[src/rtl/rng_seq_pkg.sv]
// rng_seq_pkg: shared states, status codes and default widths for the RNG FIFO sequencer
package rng_seq_pkg;
  typedef enum logic [1:0] {IDLE, FILL, DRAIN, DONE} seq_state_t;
  typedef enum logic [1:0] {ST_OK = 2'd0, ST_FULL = 2'd1, ST_ABORT = 2'd2} seq_status_t;
  localparam int DATA_WIDTH_DEF  = 4;
  localparam int CNT_WIDTH_DEF   = 5;
  localparam int TIMER_WIDTH_DEF = 26;
endpackage

[src/rtl/interval_timer.sv]
// interval_timer: loadable down-counter that stops at zero and flags it
module interval_timer #(
  parameter int WIDTH = 26
) (
  input  logic             clk,
  input  logic             reset_n,
  input  logic             load,
  input  logic             en,
  input  logic [WIDTH-1:0] load_value,
  output logic             zero
);
  logic [WIDTH-1:0] count;
  // load wins over counting; counting never goes below zero
  always_ff @(posedge clk or negedge reset_n)
    if (!reset_n) count <= '0;
    else count <= load ? load_value : (en && count != '0) ? count - WIDTH'(1) : count;
  assign zero = count == '0;
endmodule

[src/rtl/rng_fifo_sequencer.sv]
// rng_fifo_sequencer: fills the FIFO from the LFSR on request and drains it at a paced interval
module rng_fifo_sequencer
  import rng_seq_pkg::*;
#(
  parameter int DATA_WIDTH  = DATA_WIDTH_DEF,
  parameter int CNT_WIDTH   = CNT_WIDTH_DEF,
  parameter int TIMER_WIDTH = TIMER_WIDTH_DEF
) (
  input  logic                   clk,
  input  logic                   reset_n,
  input  logic                   fill_req,
  input  logic                   drain_req,
  input  logic                   abort,
  input  logic [CNT_WIDTH-1:0]   fill_len,
  input  logic [TIMER_WIDTH-1:0] drain_interval,
  input  logic [DATA_WIDTH-1:0]  lfsr_data,
  input  logic                   lfsr_valid,
  output logic                   lfsr_enable,
  input  logic                   fifo_full,
  input  logic                   fifo_empty,
  output logic                   fifo_push,
  output logic [DATA_WIDTH-1:0]  fifo_data,
  output logic                   fifo_pop,
  output logic                   busy,
  output logic                   done,
  output logic [1:0]             status
);
  seq_state_t           state;
  seq_status_t          stat;
  logic [CNT_WIDTH-1:0]   remaining;
  logic [TIMER_WIDTH-1:0] interval;
  logic timer_zero, push, pop, fill_end, drain_end, full_hit;
  assign full_hit  = fifo_full && remaining != '0;
  assign push      = state == FILL && !abort && lfsr_valid && !full_hit && remaining != '0;
  assign pop       = state == DRAIN && !abort && timer_zero && !fifo_empty;
  assign fill_end  = abort || full_hit || remaining == '0 || (push && remaining == CNT_WIDTH'(1));
  assign drain_end = abort || (timer_zero && fifo_empty);
  assign fifo_push   = push;
  assign lfsr_enable = push;
  assign fifo_pop    = pop;
  assign fifo_data   = lfsr_data;
  assign status      = stat;
  interval_timer #(.WIDTH(TIMER_WIDTH)) u_timer (
    .clk        (clk),
    .reset_n    (reset_n),
    .load       ((state == IDLE && !fill_req && drain_req) || pop),
    .en         (state == DRAIN && !abort),
    .load_value (state == IDLE ? drain_interval : interval),
    .zero       (timer_zero)
  );
  // sequencing FSM with registered busy/done/status
  always_ff @(posedge clk or negedge reset_n)
    if (!reset_n) begin
      state     <= IDLE;
      stat      <= ST_OK;
      remaining <= '0;
      interval  <= '0;
      busy      <= 1'b0;
      done      <= 1'b0;
    end else begin
      done <= 1'b0;
      case (state)
        IDLE:
          if (fill_req) begin
            remaining <= fill_len;
            state     <= fill_len == '0 ? DONE : FILL;
            busy      <= fill_len != '0;
            done      <= fill_len == '0;
            if (fill_len == '0) stat <= ST_OK;
          end else if (drain_req) begin
            interval <= drain_interval;
            state    <= DRAIN;
            busy     <= 1'b1;
          end
        FILL: begin
          if (push) remaining <= remaining - CNT_WIDTH'(1);
          if (fill_end) begin
            state <= DONE;
            busy  <= 1'b0;
            done  <= 1'b1;
            stat  <= abort ? ST_ABORT : full_hit ? ST_FULL : ST_OK;
          end
        end
        DRAIN:
          if (drain_end) begin
            state <= DONE;
            busy  <= 1'b0;
            done  <= 1'b1;
            stat  <= abort ? ST_ABORT : ST_OK;
          end
        default: state <= IDLE;
      endcase
    end
endmodule

[config.mk]
export PLATFORM = ihp-sg13g2
export DESIGN_NAME = rng_fifo_sequencer
export DESIGN_NICKNAME = d
export VERILOG_FILES = /design/src/rtl/rng_seq_pkg.sv /design/src/rtl/interval_timer.sv /design/src/rtl/rng_fifo_sequencer.sv
export SDC_FILE = /design/constraint.sdc
export NUM_CORES = 1
export LEC_CHECK = 0
export ABC_AREA = 1
export BUFFER_PORTS_ARGS = -buffer_cell sg13g2_buf_2
export CAP_MARGIN = 40
export CORE_ASPECT_RATIO = 0.7
export CORE_MARGIN = 25
export CORE_UTILIZATION = 58
export DETAILED_ROUTE_END_ITERATION = 8
export HOLD_SLACK_MARGIN = 0.12
export PLACE_DENSITY = 0.82
export SLEW_MARGIN = 5
export SYNTH_ARGS = -nofsm -noshare
export SYNTH_HDL_FRONTEND = slang
export SYNTH_SLANG_ARGS = --single-unit
[constraint.sdc]
create_clock -name clk -period 2.5 [get_ports clk]
set_clock_uncertainty 0.1 [all_clocks]
set_input_delay 0.375 -clock clk [delete_from_list [all_inputs] [get_ports clk]]
set_output_delay 0.375 -clock clk [all_outputs]
set_load 0.01 [all_outputs]
==> results by group, run 1 <==
Run status
  • Status: finished, violations left
  • Failing checks: max-fanout violations

Routing
  • Residual DRC count: 0
  • Post-route ant nets: 0
  • DRT Wirelength: 12900 µm
  • DR iter-0 viols: 195
  • Metal4 WL post-DR: 482 µm
  • DR pass1 iterations: 4
  • Vias: 3560
  • Wire length on Metal2: 7170 µm
  • Vias/cell: 5.84
  • Routed WL per cell: 21.2 µm
  • Metal3 wire length: 5260 µm

Clocking
  • CTS Buf Count: 17
  • CTS tree: done
  • Root Driver: buf_4
  • CTS H-tree lvls: 4
  • Clock latency on the worst-skew pair: 330 ps
  • Clock Path Buffers: 2
  • CTS sink cnt: 63
  • Reg clk slew, reported paths: 30 ps

Critical path
  • Kind of cell adding the most delay to the critical path: simple AND/OR/NAND/NOR gates
  • Max stage delay on crit path: 200 ps
  • Critical-path cell list: nor2_2, nand4_1, nor3_2, nand4_1, buf_2, nor3_2, nand3_1, nor4_2, nand2_2, inv_2, buf_2
  • CP required: 2030 ps
  • Worst setup EP type: primary output
  • Worst Path Arrival: 1910 ps
  • CP Launch Type: register
  • Worst Path Buf+Inv: 3
  • Crit path max fanout: 5
  • Slowest CP cell: dfrbpq_2
  • Worst Path Class, Setup: register to primary output

Placement
  • Dpl cell area: 7210 µm²
  • # port buffers: 45
  • Placer Congestion: 0.462
  • Detailed Place HPWL: 9940 µm
  • Place WS: 101 ps

Synth
  • Register bit total from synthesis: 63
  • Distinct cells, synth: 28
  • Synth warn: 1
  • Cells after synthesis: 507
  • Largest area contributor in the netlist: dfrbpq_1
  • Post-synthesis average cell area: 13.5 µm²
  • Top-area cell type share of the netlist area: 0.452
  • Ranking of synthesized cells by area: dfrbpq_1 (45%), nand2_1 (8.2%), nand3_1 (7.4%)
  • Post-synthesis cell area: 6830 µm²
  • Register area share after synthesis: 0.452
  • Synth Net Count: 550

STA
  • Final setup viols: 0
  • Max Freq: 419 MHz
  • Slew Viols, Final: 0
  • Pins over their fanout limit: 1
  • Final Worst Setup Slack: 112 ps
  • Final Hold Vio Count: 0
  • Final min period: 2390 ps
  • Relative slew margins: 0.873
  • Slew @ Worst Pin: 318 ps
  • Period utilization: 0.955

Global route
  • Aggregate global-route resource usage: 0.0714
  • Global route total overflow: 0
  • Vias in the first global route: 3473
  • First-pass GRT wire length: 20900 µm
  • Initial antenna violation count: 0
  • Largest net degree at the start of global routing: 17

Finish
  • Most frequent cells in the layout: nand2_1 (76), inv_1 (70), nor2_1 (64), dfrbpq_1 (61), buf_1 (57)
  • Fin area: 7880 µm²
  • Most common cell after layout, fill and taps aside: nand2_1
  • N_diodes: 0
  • NumNets Final: 654
  • Share of cells above drive strength 1: 0.136
  • Fillers: 538
  • Reg area: 3090 µm²
  • Area grow syn2layout: 15.3%
  • Multi-input gate area: 2980 µm²

Floorplan
  • Die H: 141 µm
  • Core box area: 11200 µm²
  • DIE AREA: 25300 µm²
  • Die Wd: 180 µm
  • Well Taps: 0
  • Rows: 23
  • Initial Util: 0.609
  • I/O pin cnt: 54

Pwr
  • Worst vdd ir: 6060 µV
  • Power Density: 540 nW/µm²
  • Static leakage: 261 nW

Job
  • Max cap viols: 0

Min path
  • Worst hold path type: input pin to register
[flip-flops by register name, summed over array words and instances, names as in the netlist]
| register | cells |
|---|---|
| u_timer.count | 26 |
| done | 1 |
| interval | 26 |
| status | 2 |
| remaining | 5 |
| state | 2 |
| busy | 1 |
[logic make-up after synthesis]
kind of cell / count (synthesis) / share of synthesized area
and+or+nand+nor: 227 / 0.271
buffers and inverters: 103 / 0.114
AOI/OAI and AO/OA: 101 / 0.135
DFF: 63 / 0.452
xor gates and xnor gates: 13 / 0.0276
[power breakdown]
part / switching, W / internal (W)
sequential: 0.000166 / 0.00199
clock: 0.000276 / 0.000482
combinational: 0.000804 / 0.000532
[synth_stat cells (all sizes together)]
cell    count
and2        2
nand4       4
nor2       66
xor2        1
nand2      80
a21o        1
a22oi       2
nand2b      1
xnor2      12
o21ai      49
or2         1
nor3        7
inv        71
a21oi      49
nor2b       7
dfrbpq     63
buf        32
nand3      56
nor4        3
[layer usage]
metal,share of wire,global-route usage
Metal3,0.41,0.107
Metal4,0.037,0.00178
Metal2,0.55,0.186
Metal5,0.0017,0
[final cells by class]
cell class | instances | share of cell area
clock buffers | 17 | 0.0497
clock inverters | 1 | 0.000691
inverters | 71 | 0.0495
multi-input cells | 341 | 0.378
flip-flops and latches | 63 | 0.392
repair buffers | 117 | 0.130
[final timing paths]
kind / from / endpoint / slack (ps) / depth (start not counted)
max in group asynchronous: reset_n / interval[14] / 1450 / 4
worst min-delay path: drain_interval[9] / interval[9] / 130 / 3
worst max-delay path: u_timer.count[0] / fifo_pop / 110 / 11
worst max register to register: u_timer.count[0] / u_timer.count[3] / 200 / 15
min in group asynchronous: reset_n / interval[3] / 200 / 1
worst min register to register: interval[22] / interval[22] / 190 / 2
[worst reg2reg max path, stage by stage (launching register included)]
cell and delay (ps):
dfrbpq_2 200, nor2_2 70, nand4_1 170, nor3_2 170
nand4_1 110, buf_2 120, nor3_2 100, nand3_1 160
nor4_2 200, nand2_2 150, buf_1 120, nand2_2 80
buf_1 190, nand2_1 110, nand3_1 80, o21ai_1 50
[repair_timing]
action,in CTS,in global routing
hold buffers,8,1
pin swaps,1,7
endpoints found under the hold margin,8,1
setup buffers,2,11
gates resized for setup,1,7
setup endpoints to repair,1,15
[through the flow]
stage	hold WS [ps]	instances	setup TNS, ps	total power (W)	utilization
finish	131	610	0	0.00425	0.702
global route	123	610	-15.3	0.00453	0.702
CTS	121	598	0	0.00423	0.691
detailed placement	182	570	0	0.00345	0.642
global placement	179	570	0	0.00338	0.642
floorplan	166	507	0	0.00315	-
No activity file was read; power rests on OpenSTA's default activity.
==> run 2: changes to the inputs <==
--- a/config.mk
+++ b/config.mk
@@ -14,6 +14,7 @@
 export DETAILED_ROUTE_END_ITERATION = 8
 export HOLD_SLACK_MARGIN = 0.12
 export PLACE_DENSITY = 0.82
+export REMOVE_ABC_BUFFERS = 1
 export SLEW_MARGIN = 5
 export SYNTH_ARGS = -nofsm -noshare
 export SYNTH_HDL_FRONTEND = slang
==> results by group, run 2 (same netlist as run 1, synthesis figures left out) <==
Pwr
  • Worst vdd ir: 5010 µV (was 6060 µV)
  • Power Total: 0.00421 W (was 0.00425 W)
  • Power Density: 531 nW/µm² (was 540 nW/µm²)
  • Static leakage: 258 nW (was 261 nW)

Routing
  • DRT Wirelength: 12200 µm (was 12900 µm)
  • Vias/cell: 5.65 (was 5.84)
  • Routed WL per cell: 20.0 µm (was 21.2 µm)
  • DR iter-0 viols: 268 (was 195)
  • Post-route ant nets: 0 (unchanged)
  • DR pass1 iterations: 4 (unchanged)
  • Vias: 3445 (was 3560)
  • Residual DRC count: 0 (unchanged)

Min path
  • Worst hold path type: input pin to register (unchanged)
  • Worst hold start: drain_interval[5] (was drain_interval[9])
  • Worst Hold Depth: 3 (unchanged)
  • Hold endpoint: interval[5] (was interval[9])

Clocking
  • Clock latency on the worst-skew pair: 330 ps (about the same)
  • Clock Path Buffers: 2 (unchanged)
  • CTS tree: done (unchanged)
  • CTS Buf Count: 17 (unchanged)
  • Root Driver: buf_4 (unchanged)
  • CTS H-tree lvls: 4 (unchanged)
  • Reg clk slew, reported paths: 30 ps (about the same)
  • CTS sink cnt: 63 (unchanged)

Critical path
  • Critical-path cell list: nor2_2, nand4_1, nor3_2, nand4_1, nor3_2, nand3_1, nor4_2, nand2_2, inv_1, buf_2 (was nor2_2, nand4_1, nor3_2, nand4_1, buf_2, nor3_2, nand3_1, nor4_2, nand2_2, inv_2, buf_2)
  • Slowest CP cell: dfrbpq_1 (was dfrbpq_2)
  • CP required: 2030 ps (about the same)
  • Reg-to-reg critical path startpoint: u_timer.count[0] (unchanged)
  • Worst setup EP type: primary output (unchanged)
  • Worst Path Buf+Inv: 2 (was 3)
  • CP Launch Type: register (unchanged)
  • R2R Path End: u_timer.count[12] (was u_timer.count[3])
  • Crit path max fanout: 4 (was 5)
  • Worst Path Arrival: 1770 ps (was 1910 ps)
  • Kind of cell adding the most delay to the critical path: simple AND/OR/NAND/NOR gates (unchanged)
  • R2R setup slack: 270 ps (was 200 ps)
  • Worst Path Class, Setup: register to primary output (unchanged)
  • Cells on worst reg2reg path: 15 (unchanged)
  • Max stage delay on crit path: 200 ps (about the same)

STA
  • Slew Viols, Final: 0 (unchanged)
  • Relative slew margins: 0.886 (was 0.873)
  • Final setup viols: 0 (unchanged)
  • Period utilization: 0.899 (was 0.955)
  • Fin Hold WS: 132 ps (was 131 ps)
  • Max Freq: 445 MHz (was 419 MHz)
  • Slew @ Worst Pin: 287 ps (was 318 ps)
  • Final Hold Vio Count: 0 (unchanged)
  • Pins over their fanout limit: 1 (unchanged)
  • Final Worst Setup Slack: 253 ps (was 112 ps)
  • Final TNS setup: 0 ps (unchanged)
  • Final min period: 2250 ps (was 2390 ps)

Finish
  • NumNets Final: 654 (unchanged)
  • Top Registers: interval x26, u_timer.count x26, remaining x5 (unchanged)
  • Fillers: 539 (was 538)
  • Area grow syn2layout: 16.1% (was 15.3%)
  • Most common cell after layout, fill and taps aside: nand2_1 (unchanged)
  • Final Util: 0.706 (was 0.702)
  • Most frequent cells in the layout: nand2_1 (76), inv_1 (71), nor2_1 (64), dfrbpq_1 (63), nand3_1 (56) (was nand2_1 (76), inv_1 (70), nor2_1 (64), dfrbpq_1 (61), buf_1 (57))
  • Reg area: 3090 µm² (about the same)
  • Share of cells above drive strength 1: 0.126 (was 0.136)
  • Multi-input gate area: 2980 µm² (unchanged)
  • N_diodes: 0 (unchanged)

Placement
  • # port buffers: 45 (unchanged)
  • Placer Congestion: 0.492 (was 0.462)
  • Place WS: 203 ps (was 101 ps)
  • Detailed Place HPWL: 9530 µm (was 9940 µm)

Floorplan
  • I/O pin cnt: 54 (unchanged)
  • Initial Util: 0.609 (unchanged)
  • Core box area: 11200 µm² (unchanged)
  • Rows: 23 (unchanged)
  • DIE AREA: 25300 µm² (unchanged)
  • Well Taps: 0 (unchanged)
  • Die H: 141 µm (unchanged)
  • Die Wd: 180 µm (unchanged)

Run status
  • Status: finished, violations left (unchanged)
  • Failing checks: max-fanout violations (unchanged)

Global route
  • First-pass GRT wire length: 19700 µm (was 20900 µm)
  • Largest net degree at the start of global routing: 17 (unchanged)
  • Vias in the first global route: 3506 (was 3473)
  • Aggregate global-route resource usage: 0.0667 (was 0.0714)
  • Initial antenna violation count: 0 (unchanged)
  • Global route total overflow: 0 (unchanged)

Job
  • Max cap viols: 0 (unchanged)
## run 2: power breakdown
group	internal [W]	switching (W)
sequential	0.00199	0.000164
clock	0.000482	0.000282
combinational	0.000527	0.000769
## run 2: through the flow
step                      instances  cell area, µm²
final                           610            7930
after global routing            610            7930
after CTS                       591            7670
after detailed placement        568            7200
after global placement          568            7200
after floorplan                 475            6440
## run 2: how the worst max path moves through the flow
stage / start / to / slack [ps] / cells after the start
global placement: u_timer.count[0] / u_timer.count[12] / 310 / 14
floorplan: state[0] / u_timer.count[0] / -1250 / 7
CTS: u_timer.count[0] / fifo_pop / 100 / 10
detailed placement: u_timer.count[0] / u_timer.count[12] / 200 / 14
global route: u_timer.count[0] / u_timer.count[13] / -3 / 15
finish: u_timer.count[0] / fifo_pop / 250 / 10
## run 2: timing repair
action / 4_1_cts / 5_1_grt
hold buffers: 4 / 12
gates resized for setup: 0 / 2
hold endpoints to repair: 4 / 12
setup buffers: 1 / 7
setup endpoints to repair: 1 / 8
pin swaps: 0 / 2
## run 2: layout make-up
cell class | count | area share
flip-flops and latches | 63 | 0.389
multi-input cells | 341 | 0.375
repair buffers | 117 | 0.136
clock buffers | 17 | 0.0494
inverters | 71 | 0.0490
clock inverters | 1 | 0.000686
## run 2: worst reg2reg max path: stages (launching register included)
cell and delay [ps]:
dfrbpq_1 200, nor2_2 90, nand4_1 150, nor3_2 170, nand4_1 180, nor3_2 120, nand3_1 140, buf_1 120
nor3_2 110, nand3_1 110, nand2_2 70, nand2_2 110, buf_2 150, buf_1 150, nand3_1 90, o21ai_1 50
## run 2: per-layer routing
metal / wire [µm] / track usage
Metal2: 6440 / 0.158
Metal3: 5510 / 0.113
Metal4: 251 / 0
Metal5: 0 / 0
==> run 3: changes to the inputs <==
--- a/config.mk
+++ b/config.mk
@@ -18,4 +18,5 @@
 export SLEW_MARGIN = 5
 export SYNTH_ARGS = -nofsm -noshare
 export SYNTH_HDL_FRONTEND = slang
+export SYNTH_HIERARCHICAL = 1
 export SYNTH_SLANG_ARGS = --single-unit
==> results by group, run 3 <==
Critical path
  • Max stage delay on crit path: 200 ps (about the same)
  • CP Launch Type: register (unchanged)
  • Critical-path cell list: nor2_2, nand4_1, nor3_2, nand4_1, nor2_2, nand3_1, nor3_2, nand3_1, inv_1, inv_2, nor3_2, buf_1, buf_2 (was nor2_2, nand4_1, nor3_2, nand4_1, nor3_2, nand3_1, nor4_2, nand2_2, inv_1, buf_2)
  • R2R Path End: u_timer/count[24] (was u_timer.count[12])
  • R2R setup slack: 170 ps (was 270 ps)
  • Slowest CP cell: dfrbpq_2 (was dfrbpq_1)
  • Crit path top cell by count: nor3_2
  • Worst setup EP type: primary output (unchanged)
  • Reg-to-reg critical path startpoint: u_timer/count[0] (was u_timer.count[0])
  • Worst Path Class, Setup: register to primary output (unchanged)
  • Cells on worst reg2reg path: 23 (was 15)
  • Kind of cell adding the most delay to the critical path: simple AND/OR/NAND/NOR gates (unchanged)
  • Crit path max fanout: 4 (unchanged)
  • Worst Path Buf+Inv: 4 (was 2)
  • CP required: 2030 ps (about the same)
  • CP startpoint: u_timer/count[0] (was u_timer.count[0])
  • Worst Path Arrival: 1910 ps (was 1770 ps)

Finish
  • Final Util: 0.718 (was 0.706)
  • Area grow syn2layout: 17.8% (was 16.1%)
  • NumNets Final: 689 (was 654)
  • Most frequent cells in the layout: nand2_1 (122), inv_1 (69), buf_1 (67), dfrbpq_1 (60), o21ai_1 (58) (was nand2_1 (76), inv_1 (71), nor2_1 (64), dfrbpq_1 (63), nand3_1 (56))
  • Fin area: 8090 µm² (was 7930 µm²)
  • Share of cells above drive strength 1: 0.141 (was 0.126)
  • Most common cell after layout, fill and taps aside: nand2_1 (unchanged)
  • N_diodes: 0 (unchanged)
  • Top Registers: interval x26, u_timer/count x26, remaining x5 (was interval x26, u_timer.count x26, remaining x5)
  • Fillers: 562 (was 539)

Global route
  • First-pass GRT wire length: 20800 µm (was 19700 µm)
  • GR Layer Usage Metal2: 0.160 (was 0.158)
  • Vias in the first global route: 3622 (was 3506)
  • Most Used Layer, Global Route: Metal2 (unchanged)
  • Initial antenna violation count: 0 (unchanged)
  • Largest net degree at the start of global routing: 17 (unchanged)
  • Global route total overflow: 0 (unchanged)
  • GR Util Metal4: 0 (unchanged)
  • GRT Metal3 Usage: 0.122 (was 0.113)
  • Aggregate global-route resource usage: 0.0694 (was 0.0667)

Floorplan
  • I/O pin cnt: 54 (unchanged)
  • Core box area: 11300 µm² (was 11200 µm²)
  • DIE AREA: 25400 µm² (was 25300 µm²)
  • Rows: 23 (unchanged)
  • Initial Util: 0.610 (was 0.609)
  • Die Wd: 180 µm (about the same)
  • Well Taps: 0 (unchanged)
  • Die H: 141 µm (about the same)

Synth
  • Post-synthesis average cell area: 12.9 µm² (was 13.5 µm²)
  • Distinct cells, synth: 26 (was 28)
  • Register area share after synthesis: 0.449 (was 0.452)
  • Synth warn: 4 (was 1)
  • Register bit total from synthesis: 63 (unchanged)
  • Main synth FF type: dfrbpq_1 (unchanged)
  • Ranking of synthesized cells by area: dfrbpq_1 (45%), nand2_1 (13%), o21ai_1 (7.7%) (was dfrbpq_1 (45%), nand2_1 (8.2%), nand3_1 (7.4%))
  • Top-area cell type share of the netlist area: 0.449 (was 0.452)
  • Post-synthesis cell area: 6870 µm² (was 6830 µm²)
  • Largest family of logic cells by synthesized area: simple AND/OR/NAND/NOR gates (unchanged)
  • Simple-gate share of the synthesized area: 0.292 (was 0.271)
  • Compound-Gate Fraction of Synth Area: 0.143 (was 0.135)
  • Count leader, synth: nand2_1 (unchanged)
  • Commonest cells in the synthesized netlist: nand2_1 (122), inv_1 (71), dfrbpq_1 (63) (was nand2_1 (77), inv_1 (70), nor2_1 (64))
  • Largest area contributor in the netlist: dfrbpq_1 (unchanged)
  • Post-synthesis mux area share: 0 (unchanged)
  • Xor/xnor share of the synthesized area: 0.0169 (was 0.0276)
  • Cells after synthesis: 532 (was 507)

Placement
  • # port buffers: 45 (unchanged)
  • Detailed Place HPWL: 9920 µm (was 9530 µm)
  • Placer Congestion: 0.466 (was 0.492)
  • Dpl cell area: 7400 µm² (was 7200 µm²)

Routing
  • DRT Wirelength: 13200 µm (was 12200 µm)
  • Post-route ant nets: 0 (unchanged)
  • DR pass1 iterations: 4 (unchanged)
  • Vias: 3697 (was 3445)
  • Routed WL per cell: 20.5 µm (was 20.0 µm)
  • Residual DRC count: 0 (unchanged)
  • Vias/cell: 5.73 (was 5.65)
  • DR iter-0 viols: 169 (was 268)

STA
  • Final setup viols: 0 (unchanged)
  • Max Freq: 419 MHz (was 445 MHz)
  • Final min period: 2390 ps (was 2250 ps)
  • Final Hold Vio Count: 0 (unchanged)
  • Pins over their fanout limit: 1 (unchanged)
  • Relative slew margins: 0.868 (was 0.886)
  • Slew Viols, Final: 0 (unchanged)
  • Unrepaired setup endpoints after global routing: yes
  • Slew @ Worst Pin: 331 ps (was 287 ps)
  • Period utilization: 0.955 (was 0.899)

Pwr
  • Internal: 0.00304 W (was 0.00300 W)
  • Static leakage: 245 nW (was 258 nW)
  • Power Density: 539 nW/µm² (was 531 nW/µm²)
  • Power share of the sequential group: 0.501 (was 0.511)
  • Combinational Power Share: 0.324 (was 0.308)
  • Worst vdd ir: 7320 µV (was 5010 µV)
  • Sw frac: 0.303 (was 0.289)
  • Clock power share: 0.175 (was 0.181)
  • Net switching power: 0.00132 W (was 0.00122 W)

Run status
  • Status: finished, violations left (unchanged)
  • Failing checks: max-fanout violations (unchanged)

Clocking
  • Clock latency on the worst-skew pair: 340 ps (was 330 ps)
  • CTS H-tree lvls: 4 (unchanged)
  • CTS sink cnt: 63 (unchanged)
  • Root Driver: buf_4 (unchanged)
  • CTS tree: done (unchanged)
  • CTS Buf Count: 17 (unchanged)
  • Reg clk slew, reported paths: 30 ps (about the same)
  • Clock Path Buffers: 2 (unchanged)

Min path
  • Worst hold start: drain_interval[14] (was drain_interval[5])
  • Hold endpoint: interval[14] (was interval[5])
  • Worst hold path type: input pin to register (unchanged)
  • Worst Hold Depth: 3 (unchanged)

Job
  • Max cap viols: 0 (unchanged)
## run 3: power by group through the flow
| stage | registers [W] | logic (W) | clock network (W) |
|---|---|---|---|
| 3_3_place_gp | 0.00218 | 0.00130 | 0 |
| 2_1_floorplan | 0.00214 | 0.000982 | 0 |
| 3_5_place_dp | 0.00219 | 0.00135 | 0 |
| 6_report | 0.00219 | 0.00141 | 0.000763 |
| 4_1_cts | 0.00218 | 0.00138 | 0.000773 |
| 5_1_grt | 0.00222 | 0.00161 | 0.000816 |
## run 3: cell families after synthesis
| kind of cell | count (synthesis) |
|---|---|
| AOI/OAI and AO/OA | 108 |
| xor gates and xnor gates | 8 |
| buffers and inverters | 103 |
| DFF | 63 |
| and+or+nand+nor | 250 |
## run 3: worst max-delay path by stage
stage | to | slack [ps] | depth (start not counted)
after floorplan | u_timer/count[14] | -1170 | 9
after global placement | u_timer/count[7] | 200 | 18
after detailed placement | u_timer/count[5] | 40 | 18
after CTS | fifo_pop | 10 | 13
after global routing | fifo_pop | -60 | 13
final | fifo_pop | 110 | 13
## run 3: what timing repair did
action	CTS	global route
hold endpoints to repair	4	3
endpoints found under the setup margin	1	26
setup buffers	15	10
pin swaps	7	10
gates resized for setup	0	8
hold buffers	4	3
## run 3: metal layers
| layer | routed length (µm) | vias up |
|---|---|---|
| Metal3 | 6130 | 69 |
| Metal1 | - | 1960 |
| Metal4 | 286 | 2 |
| Metal5 | 39 | - |
| Metal2 | 6780 | 1666 |
## run 3: layout make-up
type	count	area, µm²	share of cell area
Clock buffer	17	392	0.0484
Clock inverter	1	5.44	0.000672
Inverter	74	414	0.0511
Multi-Input combinational cell	366	3120	0.386
Sequential cell	63	3090	0.382
Timing Repair Buffer	124	1070	0.132
## run 3: per-stage QoR
stage | instances | hold slack, ps | setup WS (ps) | total power (W) | TNS, ps
after floorplan | 503 | 169 | -1170 | 0.00312 | -30130
after global placement | 598 | 179 | 203 | 0.00348 | 0
after detailed placement | 598 | 183 | 42.0 | 0.00354 | 0
after CTS | 635 | 122 | 13.6 | 0.00433 | 0
after global routing | 645 | 120 | -62.3 | 0.00465 | -246
final | 645 | 136 | 113 | 0.00436 | 0
## run 3: worst register-to-register path, delay by kind of cell (launching register included)
family,cells,stage delay [ps]
buf+inv,10,760
flops,1,200
simple gates,13,1140
